<file path="config.mk">
export PLATFORM = asap7
export DESIGN_NAME = vga_timing_gen
export DESIGN_NICKNAME = d
export VERILOG_FILES = /design/src/rtl/vga_timing_gen.sv
export SDC_FILE = /design/constraint.sdc
export NUM_CORES = 1
export LEC_CHECK = 0
export BUFFER_PORTS_ARGS = -buffer_cell BUFx2_ASAP7_75t_R
export CELL_PAD_IN_SITES_DETAIL_PLACEMENT = 1
export CELL_PAD_IN_SITES_GLOBAL_PLACEMENT = 1
export CORE_ASPECT_RATIO = 0.7
export CORE_MARGIN = 1
export CORE_UTILIZATION = 42
export CORNER = BC
export DETAILED_ROUTE_END_ITERATION = 10
export PLACE_DENSITY = 0.86
export RECOVER_POWER = 25
export SLEW_MARGIN = 10
export SYNTH_ARGS = -nofsm -noshare
export SYNTH_HDL_FRONTEND = slang
export SYNTH_SLANG_ARGS = --single-unit
</file>
<file path="constraint.sdc">
# times in ps, capacitances in fF
create_clock -name clk_i -period 325 [get_ports clk_i]
set_clock_uncertainty 15 [all_clocks]
set_input_delay 16.25 -clock clk_i [delete_from_list [all_inputs] [get_ports clk_i]]
set_output_delay 16.25 -clock clk_i [all_outputs]
set_load 2 [all_outputs]
</file>
<file path="src/rtl/vga_timing_gen.sv">
// vga_timing_gen: VGA raster counters, renderer latency alignment and registered video output.
// Optional VGA_BG_CHECKER_EN replaces the flat background with a 32x32 checkerboard.
module vga_timing_gen #(
    parameter int          PIX_WIDTH    = 12,
    parameter int          H_ACTIVE     = 1280,
    parameter int          H_FP         = 48,
    parameter int          H_SYNC       = 112,
    parameter int          H_BP         = 248,
    parameter int          V_ACTIVE     = 1024,
    parameter int          V_FP         = 1,
    parameter int          V_SYNC       = 3,
    parameter int          V_BP         = 38,
    parameter bit          H_SYNC_POL   = 1'b1,
    parameter bit          V_SYNC_POL   = 1'b1,
    parameter int          DATA_LATENCY = 2,
    parameter logic [23:0] BG_COLOR     = 24'h000000
) (
    input  logic                 clk_i,
    input  logic                 rst_i,
    output logic [PIX_WIDTH-1:0] pix_x_o,
    output logic [PIX_WIDTH-1:0] pix_y_o,
    output logic                 pix_valid_o,
    output logic                 frame_done_o,
    input  logic [23:0]          vga_data_i,
    input  logic                 vga_data_en_i,
    output logic [23:0]          vga_rgb_o,
    output logic                 vga_de_o,
    output logic                 vga_hs_o,
    output logic                 vga_vs_o
);
    localparam int H_TOTAL = H_ACTIVE + H_FP + H_SYNC + H_BP;
    localparam int V_TOTAL = V_ACTIVE + V_FP + V_SYNC + V_BP;
    localparam logic [PIX_WIDTH-1:0] H_LAST = PIX_WIDTH'(H_TOTAL - 1);
    localparam logic [PIX_WIDTH-1:0] V_LAST = PIX_WIDTH'(V_TOTAL - 1);
    localparam logic [PIX_WIDTH-1:0] H_ACT  = PIX_WIDTH'(H_ACTIVE);
    localparam logic [PIX_WIDTH-1:0] V_ACT  = PIX_WIDTH'(V_ACTIVE);
    localparam logic [PIX_WIDTH-1:0] HS_BEG = PIX_WIDTH'(H_ACTIVE + H_FP);
    localparam logic [PIX_WIDTH-1:0] HS_END = PIX_WIDTH'(H_ACTIVE + H_FP + H_SYNC);
    localparam logic [PIX_WIDTH-1:0] VS_BEG = PIX_WIDTH'(V_ACTIVE + V_FP);
    localparam logic [PIX_WIDTH-1:0] VS_END = PIX_WIDTH'(V_ACTIVE + V_FP + V_SYNC);

    logic [PIX_WIDTH-1:0] h_cnt_q, h_cnt_d, v_cnt_q, v_cnt_d;
    logic                 active, hs_act, vs_act;
    logic                 active_dl, hs_dl, vs_dl;
    logic [23:0]          bg, vga_rgb_q, vga_rgb_d;
    logic                 vga_de_q, vga_hs_q, vga_hs_d, vga_vs_q, vga_vs_d;

    assign h_cnt_d = (h_cnt_q == H_LAST) ? '0 : h_cnt_q + 1'b1;
    assign v_cnt_d = (h_cnt_q != H_LAST) ? v_cnt_q : (v_cnt_q == V_LAST) ? '0 : v_cnt_q + 1'b1;

    always_ff @(posedge clk_i or posedge rst_i) begin
        if (rst_i) begin
            h_cnt_q <= '0;
            v_cnt_q <= '0;
        end else begin
            h_cnt_q <= h_cnt_d;
            v_cnt_q <= v_cnt_d;
        end
    end

    assign active       = (h_cnt_q < H_ACT) && (v_cnt_q < V_ACT);
    assign hs_act       = (h_cnt_q >= HS_BEG) && (h_cnt_q < HS_END);
    assign vs_act       = (v_cnt_q >= VS_BEG) && (v_cnt_q < VS_END);
    assign pix_x_o      = h_cnt_q;
    assign pix_y_o      = v_cnt_q;
    assign pix_valid_o  = active;
    assign frame_done_o = (h_cnt_q == '0) && (v_cnt_q == V_ACT);

    // Decodes (and coordinates, for the checker) ride one shared delay line.
`ifdef VGA_BG_CHECKER_EN
    localparam int DW = 3 + 2 * PIX_WIDTH;
    logic [PIX_WIDTH-1:0] x_dl, y_dl;
    logic [DW-1:0]        tap, tap_d;
    assign tap = {h_cnt_q, v_cnt_q, active, hs_act, vs_act};
    assign {x_dl, y_dl, active_dl, hs_dl, vs_dl} = tap_d;
    assign bg = (x_dl[5] ^ y_dl[5]) ? 24'h202020 : BG_COLOR;
`else
    localparam int DW = 3;
    logic [DW-1:0] tap, tap_d;
    assign tap = {active, hs_act, vs_act};
    assign {active_dl, hs_dl, vs_dl} = tap_d;
    assign bg = BG_COLOR;
`endif

    generate
        if (DATA_LATENCY == 0) begin : g_wire
            assign tap_d = tap;
        end else begin : g_sr
            logic [DW-1:0] sr_q [DATA_LATENCY];
            always_ff @(posedge clk_i or posedge rst_i) begin
                if (rst_i) begin
                    for (int i = 0; i < DATA_LATENCY; i++) sr_q[i] <= '0;
                end else begin
                    sr_q[0] <= tap;
                    for (int i = 1; i < DATA_LATENCY; i++) sr_q[i] <= sr_q[i-1];
                end
            end
            assign tap_d = sr_q[DATA_LATENCY-1];
        end
    endgenerate

    assign vga_rgb_d = !active_dl ? '0 : vga_data_en_i ? vga_data_i : bg;
    assign vga_hs_d  = hs_dl ? H_SYNC_POL : ~H_SYNC_POL;
    assign vga_vs_d  = vs_dl ? V_SYNC_POL : ~V_SYNC_POL;

    always_ff @(posedge clk_i or posedge rst_i) begin
        if (rst_i) begin
            vga_rgb_q <= '0;
            vga_de_q  <= 1'b0;
            vga_hs_q  <= ~H_SYNC_POL;
            vga_vs_q  <= ~V_SYNC_POL;
        end else begin
            vga_rgb_q <= vga_rgb_d;
            vga_de_q  <= active_dl;
            vga_hs_q  <= vga_hs_d;
            vga_vs_q  <= vga_vs_d;
        end
    end

    assign vga_rgb_o = vga_rgb_q;
    assign vga_de_o  = vga_de_q;
    assign vga_hs_o  = vga_hs_q;
    assign vga_vs_o  = vga_vs_q;
endmodule

</file>
# Word level (Yosys, flattened, before mapping)
# Cells that the tools add are included.
dict set report word_totals {
  ff_bits 57
  in_bits 27
  output_inout_bits 53
  elab_cells 31
}
dict set report op_classes {
  add_sub_neg 2
  order_cmp 6
  n_eq_ne 4
  mux 6
  reduce_logical 5
}
# operator count
set op_table {}
lappend op_table {{less-than comparator 12 x 11 -> 1 bit (second input constant)} 4}
lappend op_table {{two-way mux 24 bit} 2}
lappend op_table {{equality test 12 x 11 -> 1 bit (second input constant)} 3}
lappend op_table {{adder 12 x 1 -> 12 bit (second input constant)} 2}
lappend op_table {{>= comparator 12 x 11 -> 1 bit (second input constant)} 2}
lappend op_table {{two-way mux 12 bit} 2}
lappend op_table {{zero test 12 bit} 1}
lappend op_table {{inequality test 12 x 11 -> 1 bit (second input constant)} 1}
lappend op_table {{logical AND 1 bit} 4}
lappend op_table {{two-way mux 1 bit} 2}

# Depth between registers and ports, before layout
# Gate-level depths: netlist of the first run.
dict set report depth {
  depth_word 2
  mapped_depth 7
  depth_no_buf 5
}

# Worst setup path after synthesis of the first run
# Ideal clock, no wire load.
dict set report synth_timing {
  path_kind {register -> register}
  startpoint {register h_cnt_q[0] (netlist: pix_x_o[0])}
  endpoint {register v_cnt_q[8] (netlist: pix_y_o[8])}
  setup_time_ps 15.3
  t_arrival_ps 204.3
  t_required_ps 294.7
  slack_ps 90.4
  path_stages_with_launch 7
  path_buffers 1
  synth_period_minus_slack_ps 234.6
  path_cell_list {DFFASRHQNx1 OR3x1 OR4x1 OR2x2 BUFx4f OR5x1 XNOR2x1}
}
dict set report synth_between {
  elab_chain_len 1
}
# element line_no
set synth_lines {}
lappend synth_lines {{start: declaration} 42} ;# logic [PIX_WIDTH-1:0] h_cnt_q, h_cnt_d, v_cnt_q, v_cnt_d;
lappend synth_lines {{start signal: assignment} 56} ;# h_cnt_q <= h_cnt_d;
lappend synth_lines {{inequality test 12 x 11 -> 1 bit} 49} ;# assign v_cnt_d = (h_cnt_q != H_LAST) ? v_cnt_q : (v_cnt_q == V_LAST) ? '0 : v_cnt_q + 1'b1;
lappend synth_lines {{end signal: assignment} 57} ;# v_cnt_q <= v_cnt_d;
lappend synth_lines {{end: declaration} 42}
# Every way passes these cells.
# A chain may end at the register's enable or synchronous reset.

# Final worst setup path of the first run
dict set report layout_timing {
  startpoint {register h_cnt_q[7] (netlist: pix_x_o[7])}
  endpoint {output frame_done_o}
}
dict set report layout_between {
  elab_chain_len 2
}
# element line_no
set layout_lines {}
lappend layout_lines {{zero test 12 bit} 67} ;# assign frame_done_o = (h_cnt_q == '0) && (v_cnt_q == V_ACT);
lappend layout_lines {{logical AND 1 bit} 67}
lappend layout_lines {{end: declaration} 23} ;# output logic frame_done_o,
# Every way passes these cells.

==> metrics.md, run 1 <==
| Metric | Value |
|---|---|
| Final setup violation count | `0` |
| Post-synth design cell area | `approximately 35 µm²` |
| Slew Limit Fails | `0` |
| Most frequent cells in the layout | `158 x BUFx2, 58 x INVx1, 57 x DFFASRHQNx1, 57 x TIEHIx1, 28 x AND3x1` |
| R2R depth | `5` |
| Xor/xnor share of the synthesized area | `0.0514` |
| Worst R2R Start | `pix_x_o[0]` |
| Status | `complete, no violations` |
| Unique cell type count in the Yosys netlist | `24` |
| Setup TNS | `0 ps` |
| DP Wirelength | `581 µm` |
| Sequential Power Share | `0.379` |
| Ant diodes | `0` |
| Comb pwr share | `0.132` |
| Worst endpoint data arrival time | `227 ps` |
| Area of the multi-input gates | `approximately 11 µm²` |
| NetSw | `about 0.14 mW` |
| Routed Wire Length | `around 1100 µm` |
| Primary FF master, synth | `DFFASRHQNx1` |
| Max Cap Viol | `0` |
| Post-CTS sizing | `0` |
| Compound-Gate Fraction of Synth Area | `0.0493` |
| Global-route wire length before repair | `1650 µm` |
| CTS tree | `done` |
| Worst-Margin Slew | `roughly 140 ps` |
| CTS Buf Count | `9` |
| CP Launch Type | `register` |
| Port bufs | `79` |
| Synthesis-to-layout area growth | `46.4%` |
| # rows | `28` |
| Sw Ratio | `0.301` |
| Final Cycle Share | `0.794` |
| IO Pins | `80` |
| P_int | `~0.33 mW` |
| WS Path Type | `reg2out` |
| Clock share of power | `0.489` |
| Synth warnings | `1` |
| Worst Path Required | `just under 300 ps` |
| Clock Tree Root | `BUFx4` |
| Die ar. | `approximately 130 µm²` |
| Max Clk Rate | `around 3900 MHz` |
| Critical Path Sink | `frame_done_o` |
| Fin area | `approximately 52 µm²` |
| Adder-cell area share of the yosys netlist | `0` |
| Synth async-reset ratio | `1.00` |
| DR pass1 iterations | `3` |
| Slowest cell on crit path | `DFFASRHQNx1` |
| Routed len/inst | `between 2 and 2.5 µm` |
| Leak | `roughly 24 nW` |
| PD cells | `8980 nW/µm²` |
| Cell mode on critical path | `AND5x1` |
| Placer congestion estimate | `0.524` |
| Clock-pin transition on the worst setup and hold timing paths | `~16 ps` |
| Largest family of logic cells by synthesized area | `simple AND/OR/NAND/NOR gates` |
| Height of the die | `roughly 9.7 µm` |
| Post-placement cell area | `roughly 45 µm²` |
| Core footprint | `slightly above 80 µm²` |
| Crit end category | `primary output` |
| Worst-path maximum fanout | `11` |
| Final min period | `roughly 260 ps` |
| Global route total overflow | `0` |
| Yosys reg bits | `57` |
| Residual DRC | `0` |
| Share of layout cells above drive strength 1 | `0.425` |
| Worst R2R Setup Slack | `74 ps` |
| Simple-gate area share of the yosys netlist | `0.196` |
| Starting DRC count in detailed routing | `60` |
| Worst slew margin | `0.565` |
| Htree depth | `3` |
| Setup crit start | `pix_x_o[7]` |
| Post-synthesis area per instance | `~0.16 µm²` |
| Leading cell type in the layout, fill and taps excluded | `BUFx2` |
| VDD IR-drop max | `between 3 and 4 mV` |
| Clk sinks | `57` |
| Clk Latency, worst-skew pair | `between 40 and 50 ps` |
| Pin count of the biggest net entering global routing | `36` |
| Crit-path max cell delay | `between 70 and 80 ps` |
| Die span in x | `13.0 µm` |
| CP cell instances | `AND4x1 > AND5x1 > AND5x1 > BUFx2` |
| DR vias/cell | `roughly 6` |
| Final nets | `roughly 470` |
| Post-route antenna net violation count | `0` |
| Hold Vio Cnt, Final | `0` |
| Max clock buf depth | `2` |
| Sequential Area | `roughly 22 µm²` |
| Number of global-route vias before repair | `approximately 3100` |
| GRT Overall Usage | `0.106` |
| RSZ-0062 raised after global routing | `false` |
| Sequential share of the synthesized area | `0.609` |
| Routed via count | `about 3100` |
| Layout fillers | `roughly 640` |
| Worst Hold Class | `in2async` |
| Initial Util | `0.430` |
| Post-Synthesis Cells | `between 200 and 250` |
| Reg-to-Reg End | `pix_y_o[4]` |
[cell type report]
type,count,area share
inverters,58,0.0488
repair buffers,156,0.219
well taps,56,0.0314
flip-flops and latches,57,0.416
multi-input cells,101,0.203
clock buffers,13,0.0295
clock inverters,3,0.00505
tie cells,57,0.0480
[metrics by stage]
step / std cells / utilization / power, mW / worst slack [ps] / hold slack (ps)
after floorplan: 282 / - / 0.204 / 90.4 / 0.584
after global placement: 409 / 0.542 / 0.219 / 80.3 / 13.3
after detailed placement: 409 / 0.542 / 0.220 / 76.4 / 13.4
after CTS: 500 / 0.630 / 0.461 / 67.7 / 0.0191
after global routing: 501 / 0.630 / 0.477 / 61.2 / 0.339
final: 501 / 0.630 / 0.467 / 66.9 / 0.0954
[cell usage after synthesis, drive strengths merged, types with 2 or more instances]
cell       instances  area, µm²
NAND2              6      0.525
XNOR2             10       1.66
AO21               5      0.437
AOI21              2      0.233
BUF                9      0.773
AND3              28       2.45
OR4                8      0.816
AND5               4      0.467
NOR2               3      0.262
OR5                5      0.583
OR3                4      0.350
AND4               7      0.714
OAI21              7      0.816
AND2               5      0.437
DFFASRHQN         57       21.6
OR2                4      0.350
INV               58       2.54
[cells by family after synthesis]
group,after synthesis
AND/OR/NAND/NOR,74
buffers and inverters,67
XOR/XNOR,11
AO/OA/AOI/OAI,16
other,1
flip-flops,57
[critical path: cells and delay by family, from the launching register on]
family / cells / cell delay, ps
flops: 1 / 74
simple gates: 3 / 90
buf+inv: 1 / 17
[flip-flops by register name (all words and copies together), names as in the netlist]
name,count
vga_vs_o,1
vga_rgb_o,24
tap_d,3
vga_de_o,1
pix_x_o,12
g_sr.sr_q,3
vga_hs_o,1
pix_y_o,12
[metal layers]
metal	global-route usage	vias up	wire length (µm)
M7	0	-	0
M6	0	0	0
M5	0.0324	2	44
M4	0.0406	55	119
M3	0.228	246	572
M2	0.215	1705	349
M1	-	1084	-
[power groups by stage]
| stage | registers [mW] | logic (mW) | clock network [mW] |
|---|---|---|---|
| 2_1_floorplan | 0.181 | 0.0226 | 0 |
| 3_3_place_gp | 0.181 | 0.0383 | 0 |
| 3_5_place_dp | 0.181 | 0.0388 | 0 |
| 4_1_cts | 0.177 | 0.0584 | 0.226 |
| 5_1_grt | 0.177 | 0.0644 | 0.235 |
| 6_report | 0.177 | 0.0615 | 0.228 |
[how the worst min path moves through the flow]
stage                        startpoint            end  slack (ps)  cells after the start
after global routing      vga_data_i[5]   vga_rgb_o[5]         0.3                      5
after detailed placement  vga_data_i[0]   vga_rgb_o[0]          13                      2
after floorplan           vga_data_en_i   vga_rgb_o[0]         0.6                      1
final                             rst_i  vga_rgb_o[19]         0.1                      3
after CTS                 vga_data_i[7]   vga_rgb_o[7]        0.02                      5
after global placement    vga_data_i[0]   vga_rgb_o[0]          13                      2
[timing repair]
item,4_1_cts,5_1_grt
hold endpoints to repair,46,1
hold buffers,75,1
setup endpoints to repair,0,0
setup buffers,0,0
(Power assumes the default switching activity.)
==> run 2, diff against run 1 <==
--- a/config.mk
+++ b/config.mk
@@ -10,10 +10,10 @@
 export CELL_PAD_IN_SITES_GLOBAL_PLACEMENT = 1
 export CORE_ASPECT_RATIO = 0.7
 export CORE_MARGIN = 1
-export CORE_UTILIZATION = 42
+export CORE_UTILIZATION = 38
 export CORNER = BC
 export DETAILED_ROUTE_END_ITERATION = 10
-export PLACE_DENSITY = 0.86
+export PLACE_DENSITY = 0.83
 export RECOVER_POWER = 25
 export SLEW_MARGIN = 10
 export SYNTH_ARGS = -nofsm -noshare
==> constraint.sdc (replaced) <==
# times in ps, capacitances in fF
create_clock -name clk_i -period 215 [get_ports clk_i]
set_clock_uncertainty 15 [all_clocks]
set_input_delay 10.75 -clock clk_i [delete_from_list [all_inputs] [get_ports clk_i]]
set_output_delay 10.75 -clock clk_i [all_outputs]
set_load 2 [all_outputs]
==> run 2 against run 1 <==
Effect of this change: the flow now finishes with violations (negative setup slack); sequential share of layout area decreased by 4.8 points; routed wire length increased by 29%; core utilization increased by 2.2 points; critical path type unchanged; largest cell class unchanged.
==> metrics.md, run 2 (synthesis gave the netlist of run 1 again) <==
| Metric | Value |
|---|---|
| CTS Buf Count | `9` |
| CP Launch Type | `register` |
| Die ar. | `137 µm²` |
| Final min period | `roughly 230 ps` |
| Htree depth | `3` |
| Synthesis-to-layout area growth | `65.4%` |
| Routed len/inst | `around 2.4 µm` |
| Hold Vio Cnt, Final | `0` |
| Max Clk Rate | `~4300 MHz` |
| Port bufs | `79` |
| Leak | `between 30 and 40 nW` |
| Pin count of the biggest net entering global routing | `44` |
| Number of global-route vias before repair | `about 3400` |
| Clock-pin transition on the worst setup and hold timing paths | `16 ps` |
| Worst Setup Slack, final | `-17.3 ps` |
| CP cell instances | `INVx2 > AND4x1 > AND4x1 > AND5x1 > BUFx3` |
| Die span in x | `roughly 14 µm` |
| Worst slew margin | `0.560` |
| Crit-path max cell delay | `50 ps` |
| IO Pins | `80` |
| Layout fillers | `767` |
| Hold-critical path depth | `3` |
| Comb pwr share | `0.159` |
| Slew Limit Fails | `0` |
| Starting DRC count in detailed routing | `115` |
| Placer congestion estimate | `around 0.6` |
| Worst Hold Class | `in2reg` |
| Post-route antenna net violation count | `0` |
| Worst-Margin Slew | `around 140 ps` |
| Status | `finished, violations left` |
| DP Wirelength | `654 µm` |
| Final setup violation count | `3` |
| Crit end category | `primary output` |
| Worst Path Required | `approximately 190 ps` |
| CP delay by family, top | `simple AND/OR/NAND/NOR gates` |
| Clock Tree Root | `BUFx4` |
| Ant diodes | `0` |
| Sw Ratio | `0.317` |
| Worst hold slack | `roughly 2.2 ps` |
| Height of the die | `roughly 10 µm` |
| DR vias/cell | `6.25` |
| Global-route wire length before repair | `1800 µm` |
| Worst endpoint data arrival time | `~210 ps` |
| P_int | `0.491 mW` |
| Routed Wire Length | `1400 µm` |
| Sequential Power Share | `0.372` |
| CP Buf/Inv Count | `2` |
| RSZ-0062 raised after global routing | `true` |
| Most frequent cells in the layout | `202 x BUFx2, 57 x INVx1, 57 x DFFASRHQNx1, 57 x TIEHIx1, 38 x BUFx3` |
| Worst R2R Setup Slack | `-12 ps` |
| VDD IR-drop max | `4.86 mV` |
| Leading cell type in the layout, fill and taps excluded | `BUFx2` |
| R2R depth | `5` |
| Clk sinks | `57` |
| Global route total overflow | `0` |
| WS Path Type | `reg2out` |
| Failing checks | `negative setup slack` |
| NetSw | `roughly 0.23 mW` |
| Setup TNS | `-38.9 ps` |
| Clock share of power | `0.469` |
| Critical path depth | `5` |
| Max Cap Viol | `0` |
| Routed via count | `3667` |
| CTS tree | `done` |
| Worst-path maximum fanout | `2` |
| DR pass1 iterations | `4` |
| Final nets | `between 500 and 600` |
| PD cells | `12200 nW/µm²` |
| Initial Util | `0.394` |
| Clk Latency, worst-skew pair | `between 40 and 50 ps` |
| Max reg flops | `24` |
| Final Cycle Share | `1.08` |
| Share of layout cells above drive strength 1 | `0.520` |
| Cell mode on critical path | `AND4x1` |
| GRT Overall Usage | `0.112` |
| Residual DRC | `0` |
| # rows | `29` |
| Slowest cell on crit path | `DFFASRHQNx1` |
| Max clock buf depth | `2` |
| Core footprint | `around 90 µm²` |
## run 2: cell types whose count changed in the layout (fill, tap and decap cells not counted)
| cell | delta |
|---|---|
| BUFx2 | +44 |
| BUFx3 | +38 |
| INVx4 | +2 |
| BUFx12 | -1 |
| BUFx8 | +1 |
| INVx1 | -1 |
| INVx2 | +1 |
| OR4x1 | -1 |
| OR4x2 | +1 |
## run 2: layer usage
metal | vias to the layer above | wire length (µm) | track usage
M2 | 2002 | 406 | 0.204
M1 | 1252 | - | -
M6 | 0 | 0 | 0
M7 | - | 0 | 0
M4 | 83 | 154 | 0.0333
M3 | 330 | 750 | 0.265
M5 | 0 | 87 | 0.0406
## run 2: path summary, 6_finish.rpt
check | to | start
max reg2reg | pix_y_o[11] | pix_y_o[2]
min | vga_rgb_o[5] | vga_data_en_i
min in group asynchronous | tap_d[0] | rst_i
max in group asynchronous | pix_x_o[3] | rst_i
max | frame_done_o | pix_y_o[10]
min reg2reg | tap_d[0] | g_sr.sr_q[3]
## run 2: area by class of cell
type / instances / area [µm²] / area share
Clock inverter: 5 / 0.437 / 0.00745
Sequential cell: 57 / 21.6 / 0.368
Clock buffer: 11 / 1.33 / 0.0226
Tap cell: 58 / 1.69 / 0.0288
Timing Repair Buffer: 240 / 18.1 / 0.308
Tie cell: 57 / 2.49 / 0.0425
Multi-Input combinational cell: 101 / 10.5 / 0.180
Inverter: 58 / 2.55 / 0.0435
## run 2: what timing repair did
item                                   4_1_cts  5_1_grt
setup buffers                                5        7
resized for setup                            2        0
pin swaps                                    3        8
setup endpoints to repair                    1        5
endpoints found under the hold margin       38       11
hold buffers                               102       21
gates cloned                                 0        0
## run 2: power by group through the flow
stage	registers (mW)	clock network [mW]	logic, mW
6_report	0.268	0.337	0.114
3_3_place_gp	0.273	0	0.0580
4_1_cts	0.267	0.333	0.0987
2_1_floorplan	0.274	0	0.0342
5_1_grt	0.268	0.350	0.119
3_5_place_dp	0.274	0	0.0587
## run 2: per-stage QoR
| step | setup WS (ps) | std cells | instance area, µm² | total power, mW | utilization |
|---|---|---|---|---|---|
| 2_1_floorplan | -11.3 | 282 | 38.0 | 0.308 | - |
| 3_3_place_gp | 6.53 | 436 | 47.0 | 0.331 | 0.521 |
| 3_5_place_dp | 4.70 | 436 | 47.0 | 0.332 | 0.521 |
| 4_1_cts | -13.4 | 559 | 56.6 | 0.699 | 0.629 |
| 5_1_grt | -20.6 | 587 | 58.7 | 0.736 | 0.652 |
| 6_report | -17.3 | 587 | 58.7 | 0.719 | 0.652 |
## run 2: worst reg2reg max path, delay by kind of cell (launching register included)
family / cells / stage delay [ps]
and+or+nand+nor: 4 / 136
DFF: 1 / 53
xor gates and xnor gates: 1 / 9
==> run 3, diff against run 2 <==
--- a/config.mk
+++ b/config.mk
@@ -8,12 +8,12 @@
 export BUFFER_PORTS_ARGS = -buffer_cell BUFx2_ASAP7_75t_R
 export CELL_PAD_IN_SITES_DETAIL_PLACEMENT = 1
 export CELL_PAD_IN_SITES_GLOBAL_PLACEMENT = 1
-export CORE_ASPECT_RATIO = 0.7
+export CORE_ASPECT_RATIO = 0.5
 export CORE_MARGIN = 1
 export CORE_UTILIZATION = 38
 export CORNER = BC
 export DETAILED_ROUTE_END_ITERATION = 10
-export PLACE_DENSITY = 0.83
+export PLACE_DENSITY_LB_ADDON = 0.1
 export RECOVER_POWER = 25
 export SLEW_MARGIN = 10
 export SYNTH_ARGS = -nofsm -noshare
--- a/constraint.sdc
+++ b/constraint.sdc
@@ -3,4 +3,4 @@
 set_clock_uncertainty 15 [all_clocks]
 set_input_delay 10.75 -clock clk_i [delete_from_list [all_inputs] [get_ports clk_i]]
 set_output_delay 10.75 -clock clk_i [all_outputs]
-set_load 2 [all_outputs]
+set_load 0.5 [all_outputs]
==> run 3 against run 2 <==
Effect of this change: sequential cell count did not move; the run still ends with negative setup slack unresolved; fmax rose by 2.1%; first-iteration DRC count fell by 31%; power fell by 2.2%; clock power fell by 4%; die area rose by 1.3%.
==> metrics.md, run 3 (synthesis gave the netlist of run 1 again) <==
| Metric | Value |
|---|---|
| Clk Latency, worst-skew pair | `around 45 ps` |
| Hold Vio Cnt, Final | `0` |
| Worst Hold Class | `in2reg` |
| Worst-Margin Slew | `~120 ps` |
| IO Pins | `80` |
| CTS tree | `done` |
| Worst hold slack | `around 9.4 ps` |
| Final nets | `554` |
| WS Path Type | `reg2out` |
| Fin area | `between 50 and 60 µm²` |
| Core footprint | `between 90 and 100 µm²` |
| Max Cap Viol | `0` |
| Status | `finished, violations left` |
| Failing checks | `negative setup slack` |
| Worst Setup Slack, final | `-12.6 ps` |
| Clock Tree Root | `BUFx4` |
| Comb pwr share | `0.156` |
| Initial Util | `0.386` |
| Placer congestion estimate | `0.533` |
| Leak | `32.5 nW` |
| Area of the multi-input gates | `approximately 11 µm²` |
| Die span in x | `~16 µm` |
| DR pass1 iterations | `2` |
| Port bufs | `just under 80` |
| VDD IR-drop max | `between 3 and 4 mV` |
| PD cells | `12000 nW/µm²` |
| Max reg flops | `24` |
| Worst-path maximum fanout | `3` |
| DP Wirelength | `about 620 µm` |
| Gr busiest metal | `M2` |
| Height of the die | `8.83 µm` |
| Final min period | `around 230 ps` |
| Slowest cell on crit path | `DFFASRHQNx1` |
| Share of layout cells above drive strength 1 | `0.523` |
| CP cell instances | `BUFx3 > AND4x1 > AND5x1 > AND5x1 > BUFx3` |
| Most frequent cells in the layout | `203 x BUFx2, 57 x INVx1, 57 x DFFASRHQNx1, 57 x TIEHIx1, 40 x BUFx3` |
| Final setup violation count | `1` |
| Htree depth | `3` |
| Routed via count | `between 3000 and 4000` |
| Clk sinks | `57` |
| Ant diodes | `0` |
| Worst endpoint data arrival time | `202 ps` |
| DR vias/cell | `6.00` |
| Leading cell type in the layout, fill and taps excluded | `BUFx2` |
| Sequential Power Share | `0.382` |
| P_int | `0.492 mW` |
| Residual DRC | `0` |
| Total design power | `0.703 mW` |
| CTS Buf Count | `9` |
| Global-route M4 utilization | `0.0416` |
| Routed Wire Length | `1230 µm` |
| Slew Limit Fails | `0` |
| CP delay by family, top | `simple AND/OR/NAND/NOR gates` |
| Global-route wire length before repair | `1670 µm` |
| Starting DRC count in detailed routing | `just under 80` |
| Worst slew margin | `0.629` |
| M3 GRT Util | `0.203` |
| Max clock buf depth | `2` |
| NetSw | `between 0.2 and 0.25 mW` |
| Layout fillers | `around 770` |
| Die ar. | `138 µm²` |
| GRT M2 Usage | `0.204` |
| Post-route antenna net violation count | `0` |
| Crit end category | `primary output` |
| Number of global-route vias before repair | `about 3200` |
| Pre-CTS WS | `around 6.5 ps` |
| Sequential Area | `approximately 22 µm²` |
| RSZ-0062 raised after global routing | `true` |
| CP Buf/Inv Count | `2` |
| CP Launch Type | `register` |
| # rows | `25` |
| Sw Ratio | `0.300` |
| Clock share of power | `0.463` |
| Clock-pin transition on the worst setup and hold timing paths | `about 17 ps` |
| Setup TNS | `-12.6 ps` |
| Synthesis-to-layout area growth | `65.5%` |
| Routed len/inst | `~2.1 µm` |
| Worst Path Required | `189 ps` |
| Max Clk Rate | `about 4400 MHz` |
| GRT Overall Usage | `0.0971` |
| Final Cycle Share | `1.06` |
| Global route total overflow | `0` |
| Post-placement cell area | `46.9 µm²` |
| Crit-path max cell delay | `~44 ps` |
| Pin count of the biggest net entering global routing | `37` |
==> run 3: worst reg2reg max path, stage by stage (launching register included) <==
cell and delay [ps]:
DFFASRHQNx1 44, BUFx3 18, OR4x1 25, OR4x2 36, OR4x1 32, NOR2x1 10
XNOR2x2 21
==> run 3: worst paths after layout <==
| kind | startpoint | to | slack (ps) | cells past startpoint |
|---|---|---|---|---|
| min in group asynchronous | rst_i | vga_rgb_o[2] | 15 | 6 |
| worst max register to register | pix_x_o[3] | pix_x_o[11] | 0.4 | 6 |
| worst min-delay path | vga_data_en_i | vga_rgb_o[17] | 9 | 4 |
| worst min register to register | tap_d[1] | vga_hs_o | 14 | 1 |
| max in group asynchronous | rst_i | pix_x_o[9] | 144 | 5 |
| worst max-delay path | pix_x_o[3] | frame_done_o | -13 | 5 |
==> run 3: power by group through the flow <==
stage / clock network (mW) / logic, mW / registers (mW)
after global routing: 0.341 / 0.114 / 0.268
final: 0.325 / 0.109 / 0.268
after global placement: 0 / 0.0529 / 0.273
after detailed placement: 0 / 0.0538 / 0.274
after floorplan: 0 / 0.0291 / 0.274
after CTS: 0.324 / 0.0934 / 0.267
==> run 3: cell type report <==
cell class                 count  area share
sequential                    57       0.368
timing repair buffer         243       0.313
multi-input combinational    101       0.179
inverter                      58      0.0434
tie                           57      0.0425
tap                           50      0.0248
clock buffer                  12      0.0238
clock inverter                 4     0.00521
==> run 3: routing by layer <==
metal | routed length (µm) | up-vias | part of all wire
M7 | 0 | - | 0
M6 | 0 | 0 | 0
M5 | 31 | 0 | 0.025
M4 | 127 | 51 | 0.10
M3 | 636 | 244 | 0.52
M2 | 433 | 1939 | 0.35
M1 | - | 1260 | -
==> run 3: what timing repair did <==
action,in CTS,in global routing
pin swaps,3,10
endpoints found under the setup margin,1,5
hold buffers,101,22
setup buffers,5,7
endpoints found under the hold margin,81,11
gates resized for setup,2,3
==> run 3: per-stage QoR <==
step / instances / util
global placement: 431 / 0.511
CTS: 553 / 0.615
detailed placement: 431 / 0.511
finish: 582 / 0.639
global route: 582 / 0.639
floorplan: 282 / -
